===== src/rtl/img_mem_seq_if.sv =====
// Bundle between the image memory sequencer, the word memory and the processing unit.
// master = sequencer side; slave = memory, processing unit and top-level controller.
interface img_mem_seq_if;
    logic        start;
    logic [7:0]  mem_rd_adr;
    logic [31:0] mem_rd_data;
    logic        mem_write_en;
    logic [31:0] out_data;
    logic        out_valid;
    logic        out_ready;
    logic        out_last;
    logic        proc_done;
    logic [3:0]  pass_idx;
    logic        busy;
    logic        done;

    modport master (
        input  start, mem_rd_data, out_ready, proc_done,
        output mem_rd_adr, mem_write_en, out_data, out_valid, out_last, pass_idx, busy, done
    );

    modport slave (
        output start, mem_rd_data, out_ready, proc_done,
        input  mem_rd_adr, mem_write_en, out_data, out_valid, out_last, pass_idx, busy, done
    );
endinterface


===== src/rtl/img_mem_seq_ctrl.sv =====
// Image word memory sequencer: streams NUM_WORDS words per pass, waits for processing,
// pulses write-back, repeats NUM_PASSES times and signals done.
module img_mem_seq_ctrl #(
    parameter int unsigned BASE_RD_ADR = 0,
    parameter int unsigned NUM_WORDS   = 16,
    parameter int unsigned NUM_PASSES  = 4
) (
    input  logic           clk,
    input  logic           rst,
    img_mem_seq_if.master  bus
);
    localparam int unsigned ADR_W  = 8;
    localparam int unsigned CNT_W  = 9;
    localparam int unsigned PASS_W = 4;

    localparam logic [ADR_W-1:0]  BASE_ADR  = ADR_W'(BASE_RD_ADR);
    localparam logic [CNT_W-1:0]  LAST_CNT  = CNT_W'(NUM_WORDS - 1);
    localparam logic [PASS_W-1:0] LAST_PASS = PASS_W'(NUM_PASSES - 1);
    localparam logic              ONE_WORD  = (NUM_WORDS == 1);

    if (NUM_WORDS < 1 || NUM_WORDS > 256) begin : g_bad_words
        $error("img_mem_seq_ctrl: NUM_WORDS must be 1..256");
    end
    if (NUM_PASSES < 1 || NUM_PASSES > 16) begin : g_bad_passes
        $error("img_mem_seq_ctrl: NUM_PASSES must be 1..16");
    end
    if (BASE_RD_ADR + NUM_WORDS - 1 > 255) begin : g_bad_range
        $error("img_mem_seq_ctrl: BASE_RD_ADR+NUM_WORDS-1 exceeds 255");
    end

    typedef enum logic [2:0] {
        S_IDLE,
        S_READ,
        S_WAIT_PROC,
        S_WRITE,
        S_DONE
    } state_e;

    state_e              state_q, state_d;
    logic [ADR_W-1:0]    adr_q, adr_d;
    logic [CNT_W-1:0]    cnt_q, cnt_d;
    logic [CNT_W-1:0]    cnt_inc;
    logic [PASS_W-1:0]   pass_q, pass_d;
    logic                out_valid_q, out_valid_d;
    logic                out_last_q, out_last_d;
    logic                mem_write_en_q, mem_write_en_d;
    logic                busy_q, busy_d;
    logic                done_q, done_d;

    // Next-state and registered-output decode; pulses default low every cycle
    always_comb begin
        state_d        = state_q;
        adr_d          = adr_q;
        cnt_d          = cnt_q;
        pass_d         = pass_q;
        out_valid_d    = out_valid_q;
        out_last_d     = out_last_q;
        busy_d         = busy_q;
        mem_write_en_d = 1'b0;
        done_d         = 1'b0;
        cnt_inc        = cnt_q + CNT_W'(1);

        unique case (state_q)
            S_IDLE: begin
                if (bus.start) begin
                    state_d     = S_READ;
                    adr_d       = BASE_ADR;
                    cnt_d       = '0;
                    pass_d      = '0;
                    out_valid_d = 1'b1;
                    out_last_d  = ONE_WORD;
                    busy_d      = 1'b1;
                end
            end
            S_READ: begin
                if (bus.out_ready) begin
                    if (cnt_q == LAST_CNT) begin
                        // Final beat: park the address back at the base, never past the last word
                        state_d     = S_WAIT_PROC;
                        adr_d       = BASE_ADR;
                        cnt_d       = '0;
                        out_valid_d = 1'b0;
                        out_last_d  = 1'b0;
                    end else begin
                        adr_d      = adr_q + ADR_W'(1);
                        cnt_d      = cnt_inc;
                        out_last_d = (cnt_inc == LAST_CNT);
                    end
                end
            end
            S_WAIT_PROC: begin
                if (bus.proc_done) begin
                    state_d        = S_WRITE;
                    mem_write_en_d = 1'b1;
                end
            end
            S_WRITE: begin
                if (pass_q < LAST_PASS) begin
                    state_d     = S_READ;
                    pass_d      = pass_q + PASS_W'(1);
                    cnt_d       = '0;
                    out_valid_d = 1'b1;
                    out_last_d  = ONE_WORD;
                end else begin
                    state_d = S_DONE;
                    done_d  = 1'b1;
                end
            end
            S_DONE: begin
                state_d = S_IDLE;
                busy_d  = 1'b0;
            end
            default: begin
                state_d     = S_IDLE;
                out_valid_d = 1'b0;
                out_last_d  = 1'b0;
                busy_d      = 1'b0;
            end
        endcase
    end

    always_ff @(posedge clk) begin
        if (rst) begin
            state_q        <= S_IDLE;
            adr_q          <= BASE_ADR;
            cnt_q          <= '0;
            pass_q         <= '0;
            out_valid_q    <= 1'b0;
            out_last_q     <= 1'b0;
            mem_write_en_q <= 1'b0;
            busy_q         <= 1'b0;
            done_q         <= 1'b0;
        end else begin
            state_q        <= state_d;
            adr_q          <= adr_d;
            cnt_q          <= cnt_d;
            pass_q         <= pass_d;
            out_valid_q    <= out_valid_d;
            out_last_q     <= out_last_d;
            mem_write_en_q <= mem_write_en_d;
            busy_q         <= busy_d;
            done_q         <= done_d;
        end
    end

    assign bus.mem_rd_adr   = adr_q;
    assign bus.out_data     = bus.mem_rd_data;
    assign bus.out_valid    = out_valid_q;
    assign bus.out_last     = out_last_q;
    assign bus.mem_write_en = mem_write_en_q;
    assign bus.pass_idx     = pass_q;
    assign bus.busy         = busy_q;
    assign bus.done         = done_q;
endmodule

===== src/flat_wrapper.sv =====
// flat-port wrapper written by rule: the top's interface ports become plain ports
module img_mem_seq_ctrl_flat 
#(
    parameter int unsigned BASE_RD_ADR = 0,
    parameter int unsigned NUM_WORDS   = 16,
    parameter int unsigned NUM_PASSES  = 4
)
  (clk, rst, bus_start, bus_mem_rd_data, bus_out_ready, bus_proc_done, bus_mem_rd_adr, bus_mem_write_en, bus_out_data, bus_out_valid, bus_out_last, bus_pass_idx, bus_busy, bus_done);
  img_mem_seq_if bus_i ();
  input  logic clk;
  input  logic rst;
  input wire logic [$bits(bus_i.start)-1:0] bus_start;
  input wire logic [$bits(bus_i.mem_rd_data)-1:0] bus_mem_rd_data;
  input wire logic [$bits(bus_i.out_ready)-1:0] bus_out_ready;
  input wire logic [$bits(bus_i.proc_done)-1:0] bus_proc_done;
  output wire logic [$bits(bus_i.mem_rd_adr)-1:0] bus_mem_rd_adr;
  output wire logic [$bits(bus_i.mem_write_en)-1:0] bus_mem_write_en;
  output wire logic [$bits(bus_i.out_data)-1:0] bus_out_data;
  output wire logic [$bits(bus_i.out_valid)-1:0] bus_out_valid;
  output wire logic [$bits(bus_i.out_last)-1:0] bus_out_last;
  output wire logic [$bits(bus_i.pass_idx)-1:0] bus_pass_idx;
  output wire logic [$bits(bus_i.busy)-1:0] bus_busy;
  output wire logic [$bits(bus_i.done)-1:0] bus_done;
  assign bus_i.start = bus_start;
  assign bus_i.mem_rd_data = bus_mem_rd_data;
  assign bus_i.out_ready = bus_out_ready;
  assign bus_i.proc_done = bus_proc_done;
  assign bus_mem_rd_adr = bus_i.mem_rd_adr;
  assign bus_mem_write_en = bus_i.mem_write_en;
  assign bus_out_data = bus_i.out_data;
  assign bus_out_valid = bus_i.out_valid;
  assign bus_out_last = bus_i.out_last;
  assign bus_pass_idx = bus_i.pass_idx;
  assign bus_busy = bus_i.busy;
  assign bus_done = bus_i.done;
  img_mem_seq_ctrl #(.BASE_RD_ADR(BASE_RD_ADR), .NUM_WORDS(NUM_WORDS), .NUM_PASSES(NUM_PASSES)) u_core (.clk(clk), .rst(rst), .bus(bus_i));
endmodule

===== config.mk =====
export PLATFORM = asap7
export DESIGN_NAME = img_mem_seq_ctrl_flat
export DESIGN_NICKNAME = d
export VERILOG_FILES = /design/src/rtl/img_mem_seq_if.sv /design/src/rtl/img_mem_seq_ctrl.sv /design/src/flat_wrapper.sv
export SDC_FILE = /design/constraint.sdc
export NUM_CORES = 1
export LEC_CHECK = 0
export ABC_AREA = 1
export BUFFER_PORTS_ARGS = -buffer_cell BUFx2_ASAP7_75t_R
export CAP_MARGIN = 20
export CORE_ASPECT_RATIO = 1.1
export CORE_UTILIZATION = 50
export CORNER = WC
export DETAILED_ROUTE_END_ITERATION = 8
export MAX_ROUTING_LAYER = M5
export PLACE_DENSITY = 0.82
export SLEW_MARGIN = 20
export SYNTH_ARGS = -nofsm -noshare
export SYNTH_HDL_FRONTEND = slang
export SYNTH_SLANG_ARGS = --single-unit

===== constraint.sdc =====
# times in ps, capacitances in fF
create_clock -name clk -period 468 [get_ports clk]
set_input_delay 93.6 -clock clk [delete_from_list [all_inputs] [get_ports clk]]
set_output_delay 93.6 -clock clk [all_outputs]
set_load 0.5 [all_outputs]

* Word-level counts from Yosys, hierarchy flattened
Cells that the tools add are included.
Word-level totals: input port bits 37, output and inout port bits 49, register bits after elaboration 29
Operators by class: eq/ne operators 11, order comparisons 1, reductions and logical operators 15, bitwise logic cells 4, add/subtract/negate cells 3, multiplexer cells 31
Operators with widths (number):
- $mux W9 | 4
- $pmux W9 S3 | 1
- $mux W8 | 3
- $eq A9 B4 Y1 const B | 2
- $pmux W8 S2 | 1
- $mux W3 | 5
- $pmux W3 S4 | 1
- $reduce_and A4 Y1 | 3
- $mux W1 | 10
- $add A9 B1 Y9 const B | 1
- $add A8 B1 Y8 const B | 1
- $mux W4 | 2
- $pmux W1 S4 | 2
- $pmux W4 S2 | 1
- $eq A3 B2 Y1 const B | 2
- $ne A2 B2 Y1 const B | 3
- $reduce_and A3 Y1 | 2
- $reduce_or A2 Y1 | 3
- $reduce_and A5 Y1 | 1
- $add A4 B1 Y4 const B | 1
- $lt A4 B2 Y1 const B | 1
- $ne A2 B1 Y1 const B | 2
- $not A1 Y1 | 4
- $reduce_bool A2 Y1 | 2
- 7 further kinds | 7

* Logic depth before layout (Yosys ltp)
Gate-level depths: netlist of the first run.
depth after elaboration 5, mapped depth 9, depth with buffers taken out 9

* Least setup slack after synthesis of the first run
Ideal clock, no wire load.
path type reg2reg, start point register u_core.state_q[2], end point register u_core.cnt_q[1], data required time 439.7 ps, cell stages (with the launch flop) 9, clock period less this slack 432.6 ps, setup slack 35.4 ps, path buffers 1, data arrival time 404.3 ps, path through DFFHQNx1 -> NAND2x2 -> NOR2x2 -> NAND2x2 -> AND2x2 -> AO21x1 -> BUFx6f -> AND2x2 -> OA21x2
Between the ends: word-level cells in the longest chain between the ends 3
Ends and longest elaborated chain:
- start: declaration | line img_mem_seq_ctrl.sv:39 | state_e state_q, state_d;
- start signal: assignment | line img_mem_seq_ctrl.sv:134 | state_q <= state_d;
- $eq A3 B2 Y1, or another cell as far along | line img_mem_seq_ctrl.sv:63 | unique case (state_q)
- $ne A2 B1 Y1 (no line), or another cell as far along
- $reduce_and A4 Y1 (no line)
- end signal: assignment | line img_mem_seq_ctrl.sv:136 | cnt_q <= cnt_d;
- end: declaration | line img_mem_seq_ctrl.sv:41 | logic [CNT_W-1:0] cnt_q, cnt_d;
Parallel ways exist; a longest one is shown, timed or not. A chain may end at the register's enable or synchronous reset.

* Worst setup path after layout of the first run
start point register u_core.state_q[1], end point register u_core.pass_q[1], in the netlist u_core.bus.pass_idx[1]
Between the ends: word-level cells in the longest chain between the ends 3
Ends and longest elaborated chain:
- $eq A3 B2 Y1 / $logic_not A3 Y1 (equally long branches) | line img_mem_seq_ctrl.sv:63
- $ne A2 B1 Y1 (no line), or another cell as far along
- $reduce_and A3 Y1 (no line)
- end signal: assignment | line img_mem_seq_ctrl.sv:137 | pass_q <= pass_d;
- end: declaration | line img_mem_seq_ctrl.sv:43 | logic [PASS_W-1:0] pass_q, pass_d;
Parallel ways exist; a longest one is shown, timed or not.

==> results by group, run 1 <==
Die
  – Row count: 28
  – Die height: 9.812 um
  – Die area: roughly 89 um^2
  – Die X: 9.102 um
  – Ports: 86
  – Initial core utilization: 0.5188
  – Core ar.: between 50 and 60 um^2

Synth
  – Adder-Cell Fraction of Synth Area: 0
  – Seq/Total Area, Yosys: 0.3048
  – Simple-Gate Fraction of Synth Area: 0.3442
  – Synth Net Count: between 200 and 300
  – Area leader, netlist: DFFHQNx1
  – Top cell type's share of synthesized area: 0.3048
  – Avg Cell Area, Syn: 0.1137 um^2
  – Largest family of logic cells by synthesized area: simple AND/OR/NAND/NOR gates
  – Largest cells by area after synthesis: DFFHQNx1 (30%), BUFx2 (9.2%), NOR2x1 (8.5%)
  – Xor/xnor share of the synthesized area: 0.005780
  – Seq cells post-synth: 29
  – Mapped cell area: between 20 and 30 um^2
  – Cells after synthesis: approximately 240
  – Synth cell types: 29
  – Yosys warnings: 1
  – Compound-gate portion of the synthesized area: 0.1739

STA
  – Final period util: 0.9650
  – Final Slew Violations: 0
  – Slack of the critical path: about 16 ps
  – Worst slew pin tran: roughly 190 ps
  – Worst slew margin: 0.4091
  – Layout Skew: roughly 6.3 ps
  – Setup tns final: 0 ps
  – Final Hold Violating Endpoints: 0
  – RSZ-0062 raised after global routing: false
  – Fin crit period: approximately 450 ps
  – Max Clock Freq: 2214 MHz
  – Final setup vio count: 0

GRT
  – First-pass GRT wire length: about 740 um
  – Pin count of the biggest net entering global routing: 19
  – All-Layer GR Usage: 0.08503
  – Global route overflow: 0
  – Vias in the first global route: approximately 1,700

Clock network
  – Hold Buf Count CTS: 0
  – Latest clock arrival within the worst-skew pair: 73 ps
  – Clk slew on worst S/H paths: 42 ps
  – CTS tree: done
  – CTS Buffer Depth: 2
  – Post-CTS Setup Inserts: 0
  – H-tree Lvls: 2
  – Post_cts resized: 0
  – Num CTS Buffers: 5
  – Clock Sinks: 29
  – Clock root buffer: BUFx2

Critical path
  – Worst Path Max Fanout: 6
  – Critical-path top delay cell: DFFHQNx1
  – Critical Path Start Type: register
  – Crit. End Element: register
  – Cell mode on critical path: NAND2x2
  – Worst reg2reg startpoint: u_core.state_q[1]
  – Setup crit start: u_core.state_q[1]
  – Cell Chain, Critical Path: NAND2x2 > NOR2x2 > NAND2x2 > AND2x2 > AO21x1 > BUFx3 > NAND3x1 > AOI21x1
  – CP Class: register to register
  – CP arrival: between 500 and 600 ps
  – CP required: ~520 ps
  – Crit path largest cell delay: approximately 110 ps

Outcome
  – Outcome: complete, no violations

Placed design
  – Worst slack at placement: ~19 ps
  – PortBufs: 21
  – Hpwl dp: approximately 350 um
  – Routability cong.: between 0.5 and 0.6

Finish
  – Syn-to-layout area delta: 5.884%
  – Most common cell after layout, fill and taps aside: INVx1
  – Most frequent cells in the layout: INVx1 (38), BUFx2 (35), DFFHQNx1 (29)
  – Antenna fix cells: 0
  – Final nets: roughly 280
  – Layout cell share with drive strength beyond 1: 0.3102

Min path
  – Hold_sp: bus_proc_done
  – Min-Delay Path Class: primary input to register

Detailed routing
  – Final ANT Viol Nets: 0
  – Post-route DRC: 0
  – WL final: between 400 and 500 um
  – Vias: approximately 1,800
  – Initial DRC count: 10
  – Via/cell ratio: 6.007
  – Wire per inst: about 1.5 um
  – 1st-pass router iterations: 3

Pwr
  – PD cells: 6744 nW/um^2
  – Max VDD drop: about 1800 uV
  – Cell leakage power: approximately 0.36 uW

Flow run
  – Max_cap viols: 0
==> layer usage <==
layer,GRT usage,share of wire,wire [um]
M2,0.1447,0.39,174
M3,0.1201,0.46,205
M4,0.03072,0.097,43
M5,0.02629,0.047,21
M6,-,0,0
M7,-,0,0
==> through the flow <==
step | instances | instance area [um^2] | utilization | hold slack, ps | power (uW)
CTS | 299 | 29.22 | 0.5463 | 40.15 | 196.9
global placement | 292 | 28.66 | 0.5360 | 85.22 | 166.4
detailed placement | 292 | 28.66 | 0.5360 | 86.56 | 167.1
finish | 301 | 29.38 | 0.5493 | 40.67 | 198.1
global route | 301 | 29.38 | 0.5493 | 35.72 | 205.8
floorplan | 244 | 27.75 | - | 82.24 | 156.5
==> cell families after synthesis <==
kind of cell    Yosys count
simple gates             93
buf+inv                  78
compound gates           43
flops                    29
xor+xnor                  1
==> flip-flops by register name, summed over array words and instances, names as in the netlist <==
| signal | count |
|---|---|
| u_core.cnt_q | 9 |
| u_core.bus.pass_idx | 4 |
| u_core.bus.done | 1 |
| u_core.state_q | 3 |
| u_core.bus.mem_rd_adr | 8 |
| u_core.bus.busy | 1 |
| u_core.bus.out_valid | 1 |
| u_core.bus.out_last | 1 |
| u_core.bus.mem_write_en | 1 |
==> layout make-up <==
cell class	count	area [um^2]
Clock buffer	7	0.5540
Fill cell	296	24.10
Timing Repair Buffer	32	2.377
Sequential cell	29	8.456
Inverter	40	1.823
Multi-Input combinational cell	137	14.54
Tap cell	56	1.633
==> synthesized netlist by cell type <==
cell type and number:
INVx1 38, BUFx2 35, DFFHQNx1 29, NOR2x1 27, NAND2x1 19, AND3x1 12
AOI21x1 11, AND2x2 9, OA21x2 9, OAI21x1 9, AO21x1 7, NAND3x1 6
NAND2x2 5, NOR2x2 5, OR3x1 4, NOR3x1 3, AOI211x1 2, BUFx6f 2
OA211x2 2, AND3x4 1, AND4x2 1, AO21x2 1, AO22x1 1, BUFx3 1
INVx2 1, INVx5 1, OAI22x1 1, OR4x2 1, XOR2x2 1
==> where the power goes <==
group	leakage (uW)	internal (uW)	switching [uW]
sequential	0.0743	67.1	4.54
combinational	0.274	35.3	59.2
clock	0.00754	13.1	18.5
==> worst paths after layout <==
path,endpoint,cells after the start,slack [ps]
max,u_core.bus.pass_idx[1],8,16
min,u_core.bus.mem_write_en,2,41
max reg2reg,u_core.bus.pass_idx[1],8,16
min reg2reg,u_core.bus.pass_idx[1],1,86
==> critical path: cells and delay by family, from the launching register on <==
family,cells,cell delay (ps)
buf+inv,1,49
flops,1,113
simple gates,5,185
compound gates,2,82
(Power assumes the default switching activity.)
==> inputs of run 2 (changes only) <==
--- a/config.mk
+++ b/config.mk
@@ -5,15 +5,14 @@
 export SDC_FILE = /design/constraint.sdc
 export NUM_CORES = 1
 export LEC_CHECK = 0
-export ABC_AREA = 1
 export BUFFER_PORTS_ARGS = -buffer_cell BUFx2_ASAP7_75t_R
 export CAP_MARGIN = 20
 export CORE_ASPECT_RATIO = 1.1
-export CORE_UTILIZATION = 50
+export CORE_UTILIZATION = 49
 export CORNER = WC
 export DETAILED_ROUTE_END_ITERATION = 8
 export MAX_ROUTING_LAYER = M5
-export PLACE_DENSITY = 0.82
+export PLACE_DENSITY = 0.81
 export SLEW_MARGIN = 20
 export SYNTH_ARGS = -nofsm -noshare
 export SYNTH_HDL_FRONTEND = slang
==> run 2 against run 1 <==
Compared with the run above:
- clock power increased by 9.1%
- power decreased by 27%
- via count decreased by 4.8%
- global-route usage increased by 0.49 points
- setup slack improved by 13 ps
- critical endpoint is now u_core.bus.mem_rd_adr[7]
- largest power group is now registers
==> results by group, run 2 <==
GRT
  – All-Layer GR Usage: 0.08991 (was 0.08503)
  – Global route overflow: 0 (unchanged)
  – Pin count of the biggest net entering global routing: 13 (was 19)
  – Vias in the first global route: 1,662 (was 1,661)
  – First-pass GRT wire length: 733 um (was 737 um)

Synth
  – Mapped cell area: 25.85 um^2 (was 27.75 um^2)
  – Prevailing post-synth register cell: DFFHQNx1 (unchanged)
  – Seq/Total Area, Yosys: 0.3271 (was 0.3048)
  – Asr flop ratio synth: 0 (unchanged)
  – Top cell type's share of synthesized area: 0.3271 (was 0.3048)
  – Yosys warnings: 1 (unchanged)
  – Synth cell types: 31 (was 29)
  – Seq cells post-synth: 29 (unchanged)
  – Area leader, netlist: DFFHQNx1 (unchanged)
  – Largest cells by area after synthesis: DFFHQNx1 (33%), BUFx2 (11%), NOR2x1 (5.4%) (was DFFHQNx1 (30%), BUFx2 (9.2%), NOR2x1 (8.5%))
  – Cells after synthesis: 224 (was 244)
  – Synth Net Count: 261 (was 281)
  – Commonest cells in the netlist: BUFx2 (38), DFFHQNx1 (29), INVx1 (29) (was INVx1 (38), BUFx2 (35), DFFHQNx1 (29))
  – Avg Cell Area, Syn: 0.1154 um^2 (was 0.1137 um^2)
  – Cell with the most instances after synthesis: BUFx2 (was INVx1)

Placed design
  – PortBufs: 21 (unchanged)
  – Routability cong.: 0.5734 (was 0.5700)
  – Placed cell count: 262 (was 292)
  – Hpwl dp: 339.2 um (was 352.7 um)
  – Placed instance area: 25.86 um^2 (was 28.66 um^2)

Die
  – Core ar.: 49.99 um^2 (was 53.48 um^2)
  – Ports: 86 (unchanged)
  – Row count: 27 (was 28)
  – Die height: 9.618 um (was 9.812 um)
  – Initial core utilization: 0.5171 (was 0.5188)
  – Die area: 85.84 um^2 (was 89.31 um^2)
  – Die X: 8.925 um (was 9.102 um)

Detailed routing
  – Vias: 1,721 (was 1,808)
  – DR WL M3: 204 um (was 205 um)
  – Via/cell ratio: 6.374 (was 6.007)
  – WL M4: 46 um (was 43 um)
  – Initial DRC count: 18 (was 10)
  – Final ANT Viol Nets: 0 (unchanged)
  – Post-route DRC: 0 (unchanged)
  – Wire per inst: 1.659 um (was 1.475 um)
  – Routed length on M2: 172 um (was 174 um)
  – WL final: 448 um (was 444 um)
  – 1st-pass router iterations: 2 (was 3)

STA
  – Setup tns final: 0 ps (unchanged)
  – Worst slew pin tran: 136.5 ps (was 189.1 ps)
  – Final period util: 0.9368 (was 0.9650)
  – RSZ-0062 raised after global routing: false (unchanged)
  – Fin crit period: 438.4 ps (was 451.6 ps)
  – Final Hold Violating Endpoints: 0 (unchanged)
  – Worst slew margin: 0.5733 (was 0.4091)
  – Layout Skew: 9.582 ps (was 6.313 ps)
  – Final Slew Violations: 0 (unchanged)
  – Max Clock Freq: 2281 MHz (was 2214 MHz)
  – Final setup vio count: 0 (unchanged)

Clock network
  – Hold Buf Count CTS: 0 (unchanged)
  – Clock root buffer: BUFx2 (unchanged)
  – Clk slew on worst S/H paths: 48 ps (was 42 ps)
  – Num CTS Buffers: 5 (unchanged)
  – Latest clock arrival within the worst-skew pair: 77 ps (was 73 ps)
  – CTS tree: done (unchanged)
  – H-tree Lvls: 2 (unchanged)
  – Post-CTS Setup Inserts: 0 (unchanged)
  – CTS Buffer Depth: 2 (unchanged)
  – Clock Sinks: 29 (unchanged)
  – Post_cts resized: 0 (unchanged)

Finish
  – Largest Register: u_core.cnt_q (unchanged)
  – Design Area, Final: 26.49 um^2 (was 29.38 um^2)
  – Final nets: 252 (was 282)
  – Layout cell share with drive strength beyond 1: 0.3565 (was 0.3102)
  – Most frequent cells in the layout: BUFx2 (35), INVx1 (29), DFFHQNx1 (29) (was INVx1 (38), BUFx2 (35), DFFHQNx1 (29))
  – Syn-to-layout area delta: 2.483% (was 5.884%)
  – Most common cell after layout, fill and taps aside: BUFx2 (was INVx1)
  – Max reg flops: 9 (unchanged)
  – Antenna fix cells: 0 (unchanged)
  – Fin cells: 270 (was 301)

Pwr
  – Sw Share: 0.3367 (was 0.4150)
  – PD cells: 5445 nW/um^2 (was 6744 nW/um^2)
  – Switching pwr: 48.57 uW (was 82.22 uW)
  – Internal power: 95.34 uW (was 115.6 uW)
  – Seq pwr share: 0.464 (was 0.362)
  – Max VDD drop: 1141 uV (was 1766 uV)
  – Gate power share: 0.296 (was 0.478)
  – Cell leakage power: 0.3386 uW (was 0.3559 uW)
  – Clock group share of total power: 0.240 (was 0.160)

Min path
  – Hold_sp: bus_proc_done (unchanged)
  – Min-Delay Path Class: primary input to register (unchanged)

Critical path
  – Worst reg2reg startpoint: u_core.cnt_q[3] (was u_core.state_q[1])
  – Critical Path Start Type: register (unchanged)
  – CP arrival: 513 ps (was 504 ps)
  – Crit. End Element: register (unchanged)
  – CP required: 543 ps (was 520 ps)
  – Setup crit start: u_core.cnt_q[3] (was u_core.state_q[1])
  – CP Class: register to register (unchanged)
  – Worst Path Max Fanout: 7 (was 6)

Outcome
  – Outcome: complete, no violations (unchanged)

Flow run
  – Max_cap viols: 0 (unchanged)
## run 2: changes by cell type after synthesis, sizes merged, moves of 4 or more
cell   before  now
NAND2      24    8
OR5         0    4
OR4         1    9
OA211       2    8
BUF        38   45
XNOR2       0    5
INV        40   30
NOR2       32   16
NAND3       6    1
OR3         4    9
## run 2: kinds of logic after synthesis
kind of cell / Yosys count / synth area share
AO/OA/AOI/OAI: 42 / 0.1760
XOR/XNOR: 5 / 0.03102
buffers and inverters: 75 / 0.1935
flip-flops: 29 / 0.3271
AND/OR/NAND/NOR: 73 / 0.2724
## run 2: final timing paths
path                                                  to  depth (start not counted)  slack [ps]
worst min-delay path             u_core.bus.mem_write_en                          2          38
worst max-delay path            u_core.bus.mem_rd_adr[7]                          6          30
worst max register to register  u_core.bus.mem_rd_adr[7]                          6          30
worst min register to register    u_core.bus.pass_idx[3]                          1          84
## run 2: worst max-delay path, stage by stage, from the launching register on
cell and delay, ps:
DFFHQNx1 90, OR4x2 92, OR5x1 88, BUFx2 53, NAND2x1 27, AO21x1 56, NOR2x1 31
## run 2: cell type report
| cell class | instances | area, um^2 |
|---|---|---|
| Fill cell | 282 | 23.50 |
| Multi-Input combinational cell | 120 | 12.39 |
| Sequential cell | 29 | 8.456 |
| Timing Repair Buffer | 29 | 2.114 |
| Tap cell | 54 | 1.575 |
| Inverter | 30 | 1.327 |
| Clock buffer | 7 | 0.5540 |
| Clock inverter | 1 | 0.07290 |
## run 2: routing by layer
layer  share of wire  global-route usage  vias to the layer above
M3              0.46              0.1315                       81
M2              0.38              0.1372                      885
M5             0.056             0.03130                        0
M1                 -                   -                      689
M4              0.10             0.03916                       66
M6                 0                   -                        0
M7                 0                   -                        -
## run 2: per-stage QoR
step | utilization | total power (uW) | hold WS, ps | worst slack (ps)
2_1_floorplan | - | 110.1 | 79.67 | 19.61
3_3_place_gp | 0.5174 | 111.4 | 83.61 | 49.39
3_5_place_dp | 0.5174 | 111.8 | 84.74 | 39.83
4_1_cts | 0.5299 | 143.9 | 37.77 | 30.66
5_1_grt | 0.5299 | 148.4 | 33.05 | 17.71
6_report | 0.5299 | 144.3 | 38.02 | 29.57
## run 2: power groups by stage
| stage | logic, uW | registers (uW) | clock network (uW) |
|---|---|---|---|
| 3_3_place_gp | 42.1 | 69.3 | 0 |
| 2_1_floorplan | 43.5 | 66.6 | 0 |
| 4_1_cts | 42.5 | 66.8 | 34.5 |
| 6_report | 42.8 | 66.9 | 34.6 |
| 5_1_grt | 44.6 | 67.2 | 36.6 |
| 3_5_place_dp | 42.5 | 69.3 | 0 |
==> inputs of run 3 (changes only) <==
--- a/config.mk
+++ b/config.mk
@@ -8,11 +8,11 @@
 export BUFFER_PORTS_ARGS = -buffer_cell BUFx2_ASAP7_75t_R
 export CAP_MARGIN = 20
 export CORE_ASPECT_RATIO = 1.1
-export CORE_UTILIZATION = 49
+export CORE_UTILIZATION = 40
 export CORNER = WC
 export DETAILED_ROUTE_END_ITERATION = 8
 export MAX_ROUTING_LAYER = M5
-export PLACE_DENSITY = 0.81
+export PLACE_DENSITY = 0.69
 export SLEW_MARGIN = 20
 export SYNTH_ARGS = -nofsm -noshare
 export SYNTH_HDL_FRONTEND = slang
==> run 3 against run 2 <==
Compared with the run above:
- combinational power is essentially flat
- setup slack gained 0.11 ps
- global-route usage down 1.9 points
==> results by group, run 3 (synthesis gave the netlist of run 2 again) <==
Clock network
  – Hold Buf Count CTS: 0 (unchanged)
  – Clock Sinks: 29 (unchanged)
  – Post_cts resized: 0 (unchanged)
  – Clk slew on worst S/H paths: 46 ps (was 48 ps)
  – H-tree Lvls: 2 (unchanged)
  – Latest clock arrival within the worst-skew pair: 75 ps (was 77 ps)
  – Post-CTS Setup Inserts: 0 (unchanged)
  – Num CTS Buffers: 5 (unchanged)
  – CTS tree: done (unchanged)
  – Clock root buffer: BUFx2 (unchanged)
  – CTS Buffer Depth: 2 (unchanged)

Finish
  – Largest Register: u_core.cnt_q (unchanged)
  – Syn-to-layout area delta: 4.119% (was 2.483%)
  – Fin cells: 277 (was 270)
  – Fillcell total: 320 (was 282)
  – Most frequent cells in the layout: BUFx2 (35), INVx1 (29), DFFHQNx1 (29) (unchanged)
  – Layout cell share with drive strength beyond 1: 0.3594 (was 0.3565)
  – Antenna fix cells: 0 (unchanged)
  – Most common cell after layout, fill and taps aside: BUFx2 (unchanged)
  – Register area: 8.456 um^2 (unchanged)
  – Multi-input gate area: 12.39 um^2 (unchanged)
  – Final nets: 253 (was 252)
  – Max reg flops: 9 (unchanged)

Die
  – Die area: 100.8 um^2 (was 85.84 um^2)
  – Die X: 9.664 um (was 8.925 um)
  – Row count: 30 (was 27)
  – Die height: 10.43 um (was 9.618 um)
  – Ports: 86 (unchanged)
  – Core ar.: 61.67 um^2 (was 49.99 um^2)
  – Initial core utilization: 0.4191 (was 0.5171)

Pwr
  – Cell leakage power: 0.3444 uW (was 0.3386 uW)
  – PD cells: 5615 nW/um^2 (was 5445 nW/um^2)
  – Max VDD drop: 1367 uV (was 1141 uV)

Placed design
  – Routability cong.: 0.5691 (was 0.5734)
  – Placed cell count: 269 (was 262)
  – Hpwl dp: 323.3 um (was 339.2 um)
  – PortBufs: 21 (unchanged)

GRT
  – Global route overflow: 0 (unchanged)
  – All-Layer GR Usage: 0.07113 (was 0.08991)
  – Vias in the first global route: 1,567 (was 1,662)
  – First-pass GRT wire length: 695 um (was 733 um)
  – Pin count of the biggest net entering global routing: 13 (unchanged)

STA
  – Setup tns final: 0 ps (unchanged)
  – RSZ-0062 raised after global routing: false (unchanged)
  – Worst slew margin: 0.5927 (was 0.5733)
  – Final setup vio count: 0 (unchanged)
  – Max Clock Freq: 2281 MHz (about the same)
  – Final Slew Violations: 0 (unchanged)
  – Worst slew pin tran: 130.3 ps (was 136.5 ps)
  – Fin crit period: 438.3 ps (was 438.4 ps)
  – Final period util: 0.9366 (was 0.9368)
  – Layout Skew: 7.555 ps (was 9.582 ps)
  – Final Hold Violating Endpoints: 0 (unchanged)

Critical path
  – CP required: 538 ps (was 543 ps)
  – CP Class: register to register (unchanged)
  – Critical Path Start Type: register (unchanged)
  – Crit. End Element: register (unchanged)
  – CP arrival: 509 ps (was 513 ps)
  – Worst Path Max Fanout: 7 (unchanged)

Outcome
  – Outcome: complete, no violations (unchanged)

Detailed routing
  – WL final: 435 um (was 448 um)
  – Wire per inst: 1.570 um (was 1.659 um)
  – Final ANT Viol Nets: 0 (unchanged)
  – 1st-pass router iterations: 3 (was 2)
  – Vias: 1,734 (was 1,721)
  – Via/cell ratio: 6.260 (was 6.374)
  – Initial DRC count: 28 (was 18)
  – Post-route DRC: 0 (unchanged)

Min path
  – Min-Delay Path Class: primary input to register (unchanged)

Flow run
  – Max_cap viols: 0 (unchanged)
==> run 3: cell types whose count changed in the layout (fill, tap and decap cells not counted) <==
cell    delta
INVx3      -1
BUFx4f     +1
BUFx10     +1
==> run 3: worst paths after layout <==
check / from / to / slack [ps] / depth (start not counted)
setup / recovery: u_core.cnt_q[3] / u_core.bus.mem_rd_adr[2] / 30 / 6
hold / removal: bus_proc_done / u_core.bus.mem_write_en / 40 / 2
setup reg to reg: u_core.cnt_q[3] / u_core.bus.mem_rd_adr[2] / 30 / 6
hold reg to reg: u_core.bus.pass_idx[3] / u_core.bus.pass_idx[3] / 82 / 1
==> run 3: area by class of cell <==
type	count	area share
Multi-Input combinational cell	120	0.4605
Sequential cell	29	0.3142
Timing Repair Buffer	30	0.08126
Tap cell	60	0.06501
Inverter	30	0.04930
Clock buffer	8	0.02979
==> run 3: power by group <==
group	switching, uW	leakage (uW)	total, uW	internal [uW]
clock	19.9	0.0127	41.4	21.5
sequential	4.12	0.0743	66.8	62.6
combinational	23.4	0.257	42.9	19.3
==> run 3: routing by layer <==
layer	global-route usage	wire (um)
M7	-	0
M6	-	0
M5	0.02210	20
M4	0.02729	42
M3	0.09390	187
M2	0.1272	185
==> run 3: worst max-delay path, cell delays in order, from the launching register on <==
cell and delay, ps:
DFFHQNx1 88, OR4x2 92, OR5x1 89, BUFx2 51
NAND2x1 26, AO21x1 58, NOR2x1 31
==> run 3: per-stage QoR <==
stage	total power [uW]	hold WS, ps	setup WS, ps	instance area (um^2)	util
after floorplan	110.1	79.67	19.61	25.85	-
after global placement	112.1	83.25	43.78	26.11	0.4234
after detailed placement	112.0	83.95	41.17	26.11	0.4234
after CTS	151.8	36.81	33.35	26.91	0.4364
after global routing	155.8	34.19	18.50	26.91	0.4364
final	151.1	39.52	29.68	26.91	0.4364
